$ cat src/rtl/fetch_queue.sv
// Instruction-fetch front end: owns the PC, issues in-order fetches and buffers PC-tagged
// instructions in a circular queue for decode. Optional misaligned-redirect trap: FETCH_MISALIGN_CHECK_EN.
module fetch_queue #(
  parameter int              Width   = 32,
  parameter int              Depth   = 4,
  parameter logic [Width-1:0] ResetPc = '0
) (
  input  logic             clk,
  input  logic             rst,
  input  logic             redirect_valid,
  input  logic [Width-1:0] redirect_pc,
  output logic             mem_req_valid,
  input  logic             mem_req_ready,
  output logic [Width-1:0] mem_addr,
  input  logic             mem_resp_valid,
  input  logic [Width-1:0] mem_resp_data,
  output logic             out_valid,
  input  logic             out_ready,
  output logic [Width-1:0] out_pc,
  output logic [Width-1:0] out_instr,
  output logic             out_misaligned
);
  localparam int AW = (Depth > 1) ? $clog2(Depth) : 1;
  localparam int CW = $clog2(Depth + 1);

  typedef struct packed {
    logic [Width-1:0] pc;
    logic [Width-1:0] instr;
    logic             filled;
  } entry_t;

  entry_t           q [Depth];
  logic [AW-1:0]    head, tail, fptr;  // fptr: oldest entry still awaiting its response
  logic [CW-1:0]    occ, inflight, drop;
  logic [Width-1:0] pc;
  logic             accept, resp, pop, stall, alloc;

`ifdef FETCH_MISALIGN_CHECK_EN
  logic             mis_q [Depth];
  logic             mis_pend, halt;
  assign stall          = mis_pend | halt;
  assign alloc          = mis_pend;
  assign out_misaligned = out_valid & mis_q[head];
`else
  assign stall          = 1'b0;
  assign alloc          = 1'b0;
  assign out_misaligned = 1'b0;
`endif

  assign mem_req_valid = !rst && !redirect_valid && (occ < CW'(Depth)) && (drop == '0) && !stall;
  assign mem_addr      = pc;
  assign accept        = mem_req_valid & mem_req_ready;
  assign resp          = mem_resp_valid;
  assign out_valid     = q[head].filled;
  assign out_pc        = out_valid ? q[head].pc : '0;
  assign out_instr     = out_valid ? q[head].instr : '0;
  assign pop           = out_valid & out_ready;

  always_ff @(posedge clk or posedge rst) begin
    if (rst) begin
      pc       <= ResetPc;
      head     <= '0;
      tail     <= '0;
      fptr     <= '0;
      occ      <= '0;
      inflight <= '0;
      drop     <= '0;
      for (int i = 0; i < Depth; i++) q[i] <= '0;
`ifdef FETCH_MISALIGN_CHECK_EN
      for (int i = 0; i < Depth; i++) mis_q[i] <= 1'b0;
      mis_pend <= 1'b0;
      halt     <= 1'b0;
`endif
    end else begin
      inflight <= inflight + CW'(accept) - CW'(resp);
      if (redirect_valid) begin
        // Everything still outstanding belongs to the old stream, including a response landing now.
        pc   <= redirect_pc;
        head <= '0;
        tail <= '0;
        fptr <= '0;
        occ  <= '0;
        drop <= inflight + CW'(accept) - CW'(resp);
        for (int i = 0; i < Depth; i++) q[i].filled <= 1'b0;
`ifdef FETCH_MISALIGN_CHECK_EN
        mis_pend <= |redirect_pc[1:0];
        halt     <= 1'b0;
`endif
      end else begin
        if (accept) begin
          q[tail].pc     <= pc;
          q[tail].filled <= 1'b0;
`ifdef FETCH_MISALIGN_CHECK_EN
          mis_q[tail]    <= 1'b0;
`endif
          tail <= tail + AW'(1);
          pc   <= pc + Width'(4);
        end
`ifdef FETCH_MISALIGN_CHECK_EN
        // Marker entry stands in for the fetch; no request is ever pending behind it.
        if (mis_pend) begin
          q[tail]     <= '{pc: pc, instr: '0, filled: 1'b1};
          mis_q[tail] <= 1'b1;
          tail        <= tail + AW'(1);
          fptr        <= tail + AW'(1);
          mis_pend    <= 1'b0;
          halt        <= 1'b1;
        end
`endif
        if (resp) begin
          if (drop != '0) begin
            drop <= drop - CW'(1);
          end else begin
            q[fptr].instr  <= mem_resp_data;
            q[fptr].filled <= 1'b1;
            fptr           <= fptr + AW'(1);
          end
        end
        if (pop) begin
          q[head].filled <= 1'b0;
          head           <= head + AW'(1);
        end
        occ <= occ + CW'(accept) + CW'(alloc) - CW'(pop);
      end
    end
  end
endmodule

$ cat config.mk
export PLATFORM = ihp-sg13g2
export DESIGN_NAME = fetch_queue
export DESIGN_NICKNAME = d
export VERILOG_FILES = /design/src/rtl/fetch_queue.sv
export SDC_FILE = /design/constraint.sdc
export NUM_CORES = 1
export LEC_CHECK = 0
export ABC_AREA = 1
export BUFFER_PORTS_ARGS = -buffer_cell sg13g2_buf_4
export CAP_MARGIN = 20
export CORE_MARGIN = 35
export CORE_UTILIZATION = 40
export DETAILED_ROUTE_END_ITERATION = 10
export SLEW_MARGIN = 10
export SYNTH_ARGS = -nofsm -noshare
export SYNTH_HDL_FRONTEND = slang
export SYNTH_SLANG_ARGS = --single-unit
$ cat constraint.sdc
create_clock -name clk -period 13.5 [get_ports clk]
set_input_delay 2.025 -clock clk [delete_from_list [all_inputs] [get_ports clk]]
set_output_delay 2.025 -clock clk [all_outputs]
set_load 0.005 [all_outputs]
==> impl_metrics.py, run 1 <==
metrics = {
    "route": {
        "dr.pass1.iters": 4,
        "postRouteAntennaNets": 0,
        "via_count": 11300,
        "wl_per_cell_um": 30.9,
        "drc": 0,
        "vias_per_cell": 6.50,
        "drt_iter0_markers": 488,
        "routed_wl_um": 53900,
    },
    "grt": {
        "antenna_found_initial": 0,
        "grt_overflow": 0,
        "grt_usage": 0.0678,
        "grt_max_degree": 9,
        "grt_pass1_vias": 12000,
        "grt_pass1_wl_um": 83700,
    },
    "sta": {
        "fin_crit_sh": 0.333,
        "hold_viol": 0,
        "skew_ns": 0.00999,
        "setup-violations-final": 0,
        "worst_pin_slew_ns": 0.359,
        "drv_fanout": 0,
        "drv_slew": 0,
        "fin_tns_setup_ns": 0,
        "min_period_ns": 4.50,
        "slew_headroom": 0.857,
        "fmax_ghz": 0.222,
        "rsz0062_at_grt": "false",
    },
    "synthesis": {
        "synth_most_common_cell": "nand2_1",
        "synthFlopType": "dfrbpq_1",
        "synth_area_leaders": "dfrbpq_1 (61%), o21ai_1 (10%), nand2_1 (9.2%), a22oi_1 (6.9%), buf_1 (3.3%)",
        "synth-compound-area-share": 0.202,
        "synth_area_um2": 24800,
        "synth_top_area_share": 0.606,
        "synthTopCellsByCount": "nand2_1 (316), dfrbpq_1 (307), o21ai_1 (285), a22oi_1 (157), buf_1 (112)",
        "syn_nets": 1525,
        "netlist_instances": 1455,
        "synthDistinctLibCells": 24,
        "synthMuxAreaShare": 0.000804,
        "syn_area_per_cell_um2": 17.1,
        "synth_largest_area_cell": "dfrbpq_1",
        "synth_comb_area_leader": "compound AO/OA/AOI/OAI gates",
        "synth-simple-area-share": 0.123,
        "ys_seq_area_frac": 0.606,
        "ys_warn_count": 1,
        "yosys.area_share.xor_xnor": 0.0105,
        "synth_seq_cells": 307,
    },
    "floorplanning": {
        "rows": 65,
        "coreArea_um2": 61100,
        "ios": 169,
        "die-area_um2": 102000,
        "tap_cells": 0,
        "start_util": 0.406,
        "die_h_um": 319,
        "die_w_um": 319,
    },
    "run": {
        "maxCapViolations": 0,
    },
    "clocking": {
        "clock-sinks": 307,
        "postCtsHoldBufs": 0,
        "path_clk_slew_ns": 0.02,
        "cts_setup_buffers": 0,
        "cts_root_buf": "buf_8",
        "cts_tree": "built",
        "clock_latency_ns": 0.31,
        "cts_resized": 0,
        "clockBufferDepth": 3,
        "numCtsBuffers": 48,
        "h-tree-depth": 3,
    },
    "finish": {
        "final_nets": 1812,
        "final_cells": 1742,
        "drive_gt1_frac": 0.133,
        "diodes": 0,
        "postLayoutCoreUtil": 0.487,
        "syn2layout_area_growth_pct": 20.0,
    },
    "power": {
        "p_leak_uw": 2.15,
        "p_per_area_nw_per_um2": 87.0,
        "ir_drop_mv": 3.43,
    },
    "setup_path": {
        "crit_type": "in -> out",
        "cp.required_ns": 11.48,
        "cp-end-kind": "output pin",
        "worstPathArrival_ns": 2.47,
        "cp_max_fo": 8,
        "worstSetupStartpointType": "input port",
    },
    "min_path": {
        "hold_path_class": "reg -> reg",
    },
    "placed_design": {
        "port_buffers": 167,
        "gp_congestion": 0.530,
        "dp_cells": 1692,
        "hpwlAfterDp_um": 41300,
    },
    "status": {
        "status": "complete, no violations",
    },
}
[layer usage]
| metal | global-route usage | wire length [um] | part of all wire | vias up |
|---|---|---|---|---|
| Metal4 | 0 | 507 | 0.0094 | 0 |
| Metal2 | 0.154 | 27300 | 0.51 | 5390 |
| Metal1 | - | - | - | 5827 |
| Metal3 | 0.120 | 26100 | 0.48 | 108 |
| Metal5 | 0 | 0 | 0 | - |
[sequential cells by signal (all words and copies together), names as in the netlist]
register and count:
fptr 2, occ 3, tail 2, drop 3
q 260, mem_addr 32, head 2, inflight 3
[metrics by stage]
stage,setup slack (ns),hold slack (ns),area [um^2],total power (uW)
final,9.00,0.286,29800,2590
after global routing,8.93,0.299,29800,2680
after CTS,9.00,0.289,29800,2600
after detailed placement,9.00,0.282,27700,1850
after global placement,9.01,0.277,27700,1840
after floorplan,6.09,0.268,24800,1730
[worst paths after layout]
path | endpoint | depth (start not counted) | from | slack (ns)
setup / recovery | mem_req_valid | 3 | redirect_valid | 9.00
hold / removal | q[203]$_DFFE_PP0N_ | 2 | q[203]$_DFFE_PP0N_ | 0.29
setup reg to reg | mem_addr[31]$_DFFE_PP0P_ | 14 | mem_addr[2]$_DFFE_PP0P_ | 10.19
hold reg to reg | q[203]$_DFFE_PP0N_ | 2 | q[203]$_DFFE_PP0N_ | 0.29
max in group asynchronous | q[68]$_DFFE_PP0N_ | 11 | rst | 9.52
min in group asynchronous | drop[2]$_DFFE_PP0P_ | 2 | rst | 2.01
[cells in the final DEF, fill, tap and decap left out, drive strengths merged, types with 2 or more instances in the layout]
| master | n |
|---|---|
| nor3 | 12 |
| dfrbpq | 307 |
| xor2 | 3 |
| inv | 90 |
| a22oi | 157 |
| nand4 | 6 |
| nor2 | 27 |
| nand2b | 2 |
| xnor2 | 15 |
| buf | 405 |
| nor2b | 4 |
| a21oi | 81 |
| o21ai | 285 |
| nand3 | 25 |
| nand3b | 3 |
| nand2 | 316 |
[worst max-delay path, stage by stage]
cell    delay, ns
buf_4        0.07
nor4_1       0.22
buf_4        0.16
[report_power, final]
| group | internal [uW] | switching, uW |
|---|---|---|
| registers | 1470 | 64.0 |
| logic | 137 | 173 |
| clock network | 489 | 260 |
| total | 2090 | 497 |
[cells by family after synthesis]
kind of cell	count (synthesis)
xor+xnor	18
other cells	1
mux	1
flops	307
compound gates	523
buf+inv	208
simple gates	397
[cell type report]
cell class | instances | area (um^2)
Tie cell | 1 | 7.26
Inverter | 90 | 506
Sequential cell | 307 | 15000
Clock buffer | 50 | 2070
Timing Repair Buffer | 355 | 3790
Fill cell | 3460 | 31300
Multi-Input combinational cell | 939 | 8350
No activity file was read; power rests on OpenSTA's default activity.
==> run 2, diff against run 1 <==
- clock period: 13.5 -> 4.18 ns (I/O delays scaled with it)
==> impl_metrics.py, run 2 (synthesis results as in run 1) <==
metrics = {
    "power": {
        "p_per_area_nw_per_um2": 281,
        "p_comb_frac": 0.120,
        "p_sw_frac": 0.195,
        "pwr-share-seq": 0.589,
        "ir_drop_mv": 6.94,
        "p_int_uw": 6750,
        "p_clk_frac": 0.291,
        "p_switching_uw": 1630,
        "p_leak_uw": 2.14,
    },
    "clocking": {
        "cts_root_buf": "buf_8",
        "cts_setup_buffers": 0,
        "postCtsHoldBufs": 0,
        "cts_resized": 0,
        "h-tree-depth": 3,
        "cts_tree": "built",
        "path_clk_slew_ns": 0.03,
        "numCtsBuffers": 48,
        "clock_latency_ns": 0.31,
        "clockBufferDepth": 3,
        "clock-sinks": 307,
    },
    "sta": {
        "setup-violations-final": 0,
        "slew_headroom": 0.848,
        "fin_tns_setup_ns": 0,
        "min_period_ns": 3.05,
        "drv_slew": 0,
        "worst_pin_slew_ns": 0.381,
        "layout_setup_ws_ns": 1.13,
        "skew_ns": 0.0103,
        "rsz0062_at_grt": "false",
        "drv_fanout": 0,
        "fin_crit_sh": 0.730,
        "hold_viol": 0,
        "fmax_ghz": 0.328,
    },
    "finish": {
        "final_nets": 1817,
        "mostFrequentLayoutCells": "nand2_1 (316), dfrbpq_1 (307), o21ai_1 (285)",
        "largest-register": "q",
        "layout_commonest_cell": "nand2_1",
        "syn2layout_area_growth_pct": 20.1,
        "drive_gt1_frac": 0.134,
        "largest_reg_flops": 260,
        "fill_cells": 3497,
        "diodes": 0,
        "postLayoutCoreUtil": 0.488,
    },
    "placed_design": {
        "place_ws_ns": 1.16,
        "hpwlAfterDp_um": 43200,
        "port_buffers": 167,
        "gp_congestion": 0.540,
    },
    "setup_path": {
        "cp.required_ns": 4.37,
        "crit_top_cell": "nor3_2",
        "crit_type": "reg -> reg",
        "worstPathArrival_ns": 3.24,
        "critical_path.max_stage_delay_ns": 0.30,
        "cp-end-kind": "flop",
        "cp_max_fo": 7,
        "cp_slowest_cell": "nand4_1",
        "path_cells": "nand3_1 -> nor3_2 -> nand4_1 -> nor3_2 -> nand4_1 -> nor3_2 -> nand4_1 -> nor3_2 -> nand4_1 -> nor3_2 -> nand3_1 -> nand2_1 -> nand3_1 -> nand2_1",
        "worstSetupStartpointType": "flop",
    },
    "floorplanning": {
        "coreArea_um2": 61100,
        "start_util": 0.406,
        "die-area_um2": 102000,
        "die_w_um": 319,
        "ios": 169,
        "die_h_um": 319,
        "rows": 65,
        "tap_cells": 0,
    },
    "run": {
        "maxCapViolations": 0,
    },
    "grt": {
        "grt_pass1_vias": 12100,
        "grt_usage": 0.0697,
        "antenna_found_initial": 0,
        "grt_pass1_wl_um": 85300,
        "grt_max_degree": 9,
        "grt_overflow": 0,
    },
    "route": {
        "postRouteAntennaNets": 0,
        "wl_per_cell_um": 31.9,
        "vias_per_cell": 6.57,
        "routed_wl_um": 55700,
        "via_count": 11500,
        "drc": 0,
        "dr.pass1.iters": 4,
        "drt_iter0_markers": 539,
    },
    "status": {
        "status": "complete, no violations",
    },
    "min_path": {
        "hold_path_class": "reg -> reg",
    },
}
-- run 2: final cells by class --
type / count / area, um^2 / share of cell area
multi-input combinational: 939 / 8350 / 0.280
tie: 1 / 7.26 / 0.000243
timing repair buffer: 360 / 3830 / 0.129
clock buffer: 50 / 2070 / 0.0695
inverter: 90 / 508 / 0.0170
sequential: 307 / 15000 / 0.504
-- run 2: worst paths after layout --
| path | start | end | slack [ns] | cells past startpoint |
|---|---|---|---|---|
| min | q[25]$_DFFE_PP0N_ | q[25]$_DFFE_PP0N_ | 0.29 | 2 |
| min reg2reg | q[25]$_DFFE_PP0N_ | q[25]$_DFFE_PP0N_ | 0.29 | 2 |
| max in group asynchronous | rst | q[205]$_DFFE_PP0N_ | 2.38 | 7 |
| max reg2reg | mem_addr[2]$_DFFE_PP0P_ | mem_addr[31]$_DFFE_PP0P_ | 1.13 | 14 |
| min in group asynchronous | rst | occ[2]$_DFF_PP0_ | 0.60 | 2 |
| max | mem_addr[2]$_DFFE_PP0P_ | mem_addr[31]$_DFFE_PP0P_ | 1.13 | 14 |
-- run 2: critical path: cells and delay by family (launching register included) --
| kind | cells | cell delay [ns] |
|---|---|---|
| simple gates | 14 | 2.69 |
| flops | 1 | 0.25 |
-- run 2: per-layer routing --
metal,vias up,wire length (um),share of wire,track usage
Metal1,5830,-,-,-
Metal2,5498,28400,0.51,0.162
Metal3,152,26500,0.48,0.120
Metal4,4,822,0.015,0
Metal5,-,46,0.00083,0
-- run 2: metrics by stage --
| step | hold slack (ns) | cell area (um^2) | power [uW] | std cells |
|---|---|---|---|---|
| 3_3_place_gp | 0.277 | 27700 | 5950 | 1697 |
| 4_1_cts | 0.289 | 29800 | 8420 | 1747 |
| 6_report | 0.288 | 29800 | 8390 | 1747 |
| 3_5_place_dp | 0.281 | 27700 | 5980 | 1697 |
| 5_1_grt | 0.298 | 29800 | 8680 | 1747 |
| 2_1_floorplan | 0.268 | 24800 | 5560 | 1455 |
-- run 2: power by group through the flow --
stage | clock network (uW) | logic, uW | registers, uW
after floorplan | 0 | 620 | 4940
after global routing | 2560 | 1140 | 4980
after global placement | 0 | 988 | 4960
final | 2440 | 1010 | 4940
after detailed placement | 0 | 1010 | 4970
after CTS | 2460 | 1020 | 4940
==> run 3, diff against run 2 <==
- clock period: 4.18 -> 2.7 ns (I/O delays scaled with it)
==> impl_metrics.py, run 3 (synthesis results as in run 1) <==
metrics = {
    "status": {
        "status": "complete, no violations",
    },
    "finish": {
        "diodes": 0,
        "fill_cells": 3482,
        "syn2layout_area_growth_pct": 21.3,
        "largest_reg_flops": 260,
        "drive_gt1_frac": 0.140,
        "largest-register": "q",
        "final_nets": 1847,
        "layout_commonest_cell": "nand2_1",
        "fin_area_um2": 30100,
        "multi_input_area_um2": 8360,
        "mostFrequentLayoutCells": "nand2_1 (316), dfrbpq_1 (305), o21ai_1 (285)",
        "final-seq-area_um2": 15000,
    },
    "grt": {
        "antenna_found_initial": 0,
        "use_metal4": 0,
        "grt_pass1_vias": 12000,
        "grt_pass1_wl_um": 85900,
        "global_route.usage.metal3": 0.120,
        "grt_overflow": 0,
        "busiest_layer": "Metal2",
        "grt_max_degree": 9,
        "grt_usage": 0.0706,
        "globalRoutemetal2Util": 0.167,
    },
    "floorplanning": {
        "rows": 65,
        "tap_cells": 0,
        "die_w_um": 319,
        "die_h_um": 319,
        "coreArea_um2": 61100,
        "die-area_um2": 102000,
        "ios": 169,
        "start_util": 0.406,
    },
    "route": {
        "routed_wl_um": 56900,
        "wl_per_cell_um": 32.0,
        "drt_iter0_markers": 646,
        "dr.pass1.iters": 4,
        "via_count": 11600,
        "vias_per_cell": 6.52,
        "postRouteAntennaNets": 0,
        "drc": 0,
    },
    "clocking": {
        "h-tree-depth": 3,
        "clockBufferDepth": 3,
        "clock-sinks": 307,
        "numCtsBuffers": 48,
        "clock_latency_ns": 0.31,
        "path_clk_slew_ns": 0.03,
        "cts_root_buf": "buf_8",
        "cts_tree": "built",
        "postCtsHoldBufs": 0,
    },
    "placed_design": {
        "place_area_um2": 27900,
        "port_buffers": 167,
        "gp_congestion": 0.534,
        "place_ws_ns": 0.0481,
        "hpwlAfterDp_um": 43500,
    },
    "setup_path": {
        "crit_top_cell": "nor3_2",
        "cp-end-kind": "flop",
        "cp.required_ns": 2.87,
        "path_cells": "nand3_1 -> nor3_2 -> nand4_1 -> nor3_2 -> nand4_1 -> nor3_2 -> nand4_1 -> nor3_2 -> nand4_1 -> buf_2 -> nor3_2 -> buf_2 -> a21oi_1 -> o21ai_1",
        "critical_path.max_stage_delay_ns": 0.22,
        "crit_type": "reg -> reg",
        "cp_slowest_cell": "nand4_1",
        "worstPathArrival_ns": 2.73,
        "worstSetupStartpointType": "flop",
        "cp_max_fo": 6,
    },
    "power": {
        "power_uw": 13000,
        "ir_drop_mv": 19.1,
        "p_leak_uw": 2.13,
        "p_per_area_nw_per_um2": 432,
    },
    "sta": {
        "drv_fanout": 0,
        "layout_setup_ws_ns": 0.144,
        "hold_ws_ns": 0.256,
        "hold_viol": 0,
        "skew_ns": 0.0125,
        "fin_crit_sh": 0.947,
        "fin_tns_setup_ns": 0,
        "drv_slew": 0,
        "worst_pin_slew_ns": 0.397,
        "slew_headroom": 0.842,
        "fmax_ghz": 0.391,
        "min_period_ns": 2.56,
        "setup-violations-final": 0,
    },
    "run": {
        "maxCapViolations": 0,
    },
    "min_path": {
        "hold_path_class": "in -> reg",
    },
}
run 3: worst max-delay path: cells and delay by family (launching register included):
family | cells | cell delay (ns)
buffers and inverters | 2 | 0.26
flip-flops | 1 | 0.21
AND/OR/NAND/NOR | 10 | 1.79
AO/OA/AOI/OAI | 2 | 0.16
run 3: power breakdown:
group          switching [uW]  internal (uW)
clock                    1330           2440
combinational             880            693
sequential                321           7330
total                    2530          10500
run 3: final cells by class:
type	instances	share of cell area
sequential	307	0.500
clock buffer	50	0.0688
multi-input combinational	939	0.278
inverter	90	0.0171
tie	1	0.000241
timing repair buffer	390	0.137
run 3: metal layers:
metal	share of wire	wire (um)
Metal2	0.52	29500
Metal5	0	0
Metal4	0.015	838
Metal3	0.47	26500
run 3: stage by stage:
stage          instances   util
6_report            1777  0.493
5_1_grt             1777  0.493
4_1_cts             1764  0.491
3_5_place_dp        1714  0.457
3_3_place_gp        1714  0.457
2_1_floorplan       1455      -
run 3: final timing paths:
path | slack (ns) | cells after the start | startpoint | end
max in group asynchronous | 1.47 | 6 | rst | q[27]$_DFFE_PP0N_
worst min register to register | 0.29 | 2 | q[128]$_DFFE_PP0N_ | q[128]$_DFFE_PP0N_
worst max register to register | 0.14 | 14 | mem_addr[3]$_DFFE_PP0P_ | mem_addr[28]$_DFFE_PP0P_
worst max-delay path | 0.14 | 14 | mem_addr[3]$_DFFE_PP0P_ | mem_addr[28]$_DFFE_PP0P_
worst min-delay path | 0.26 | 3 | redirect_pc[0] | mem_addr[0]$_DFFE_PP0P_
min in group asynchronous | 0.32 | 2 | rst | drop[1]$_DFFE_PP0P_
run 3: what timing repair did:
item,4_1_cts,5_1_grt
resized for setup,0,5
setup buffers,0,13
setup endpoints to repair,0,8
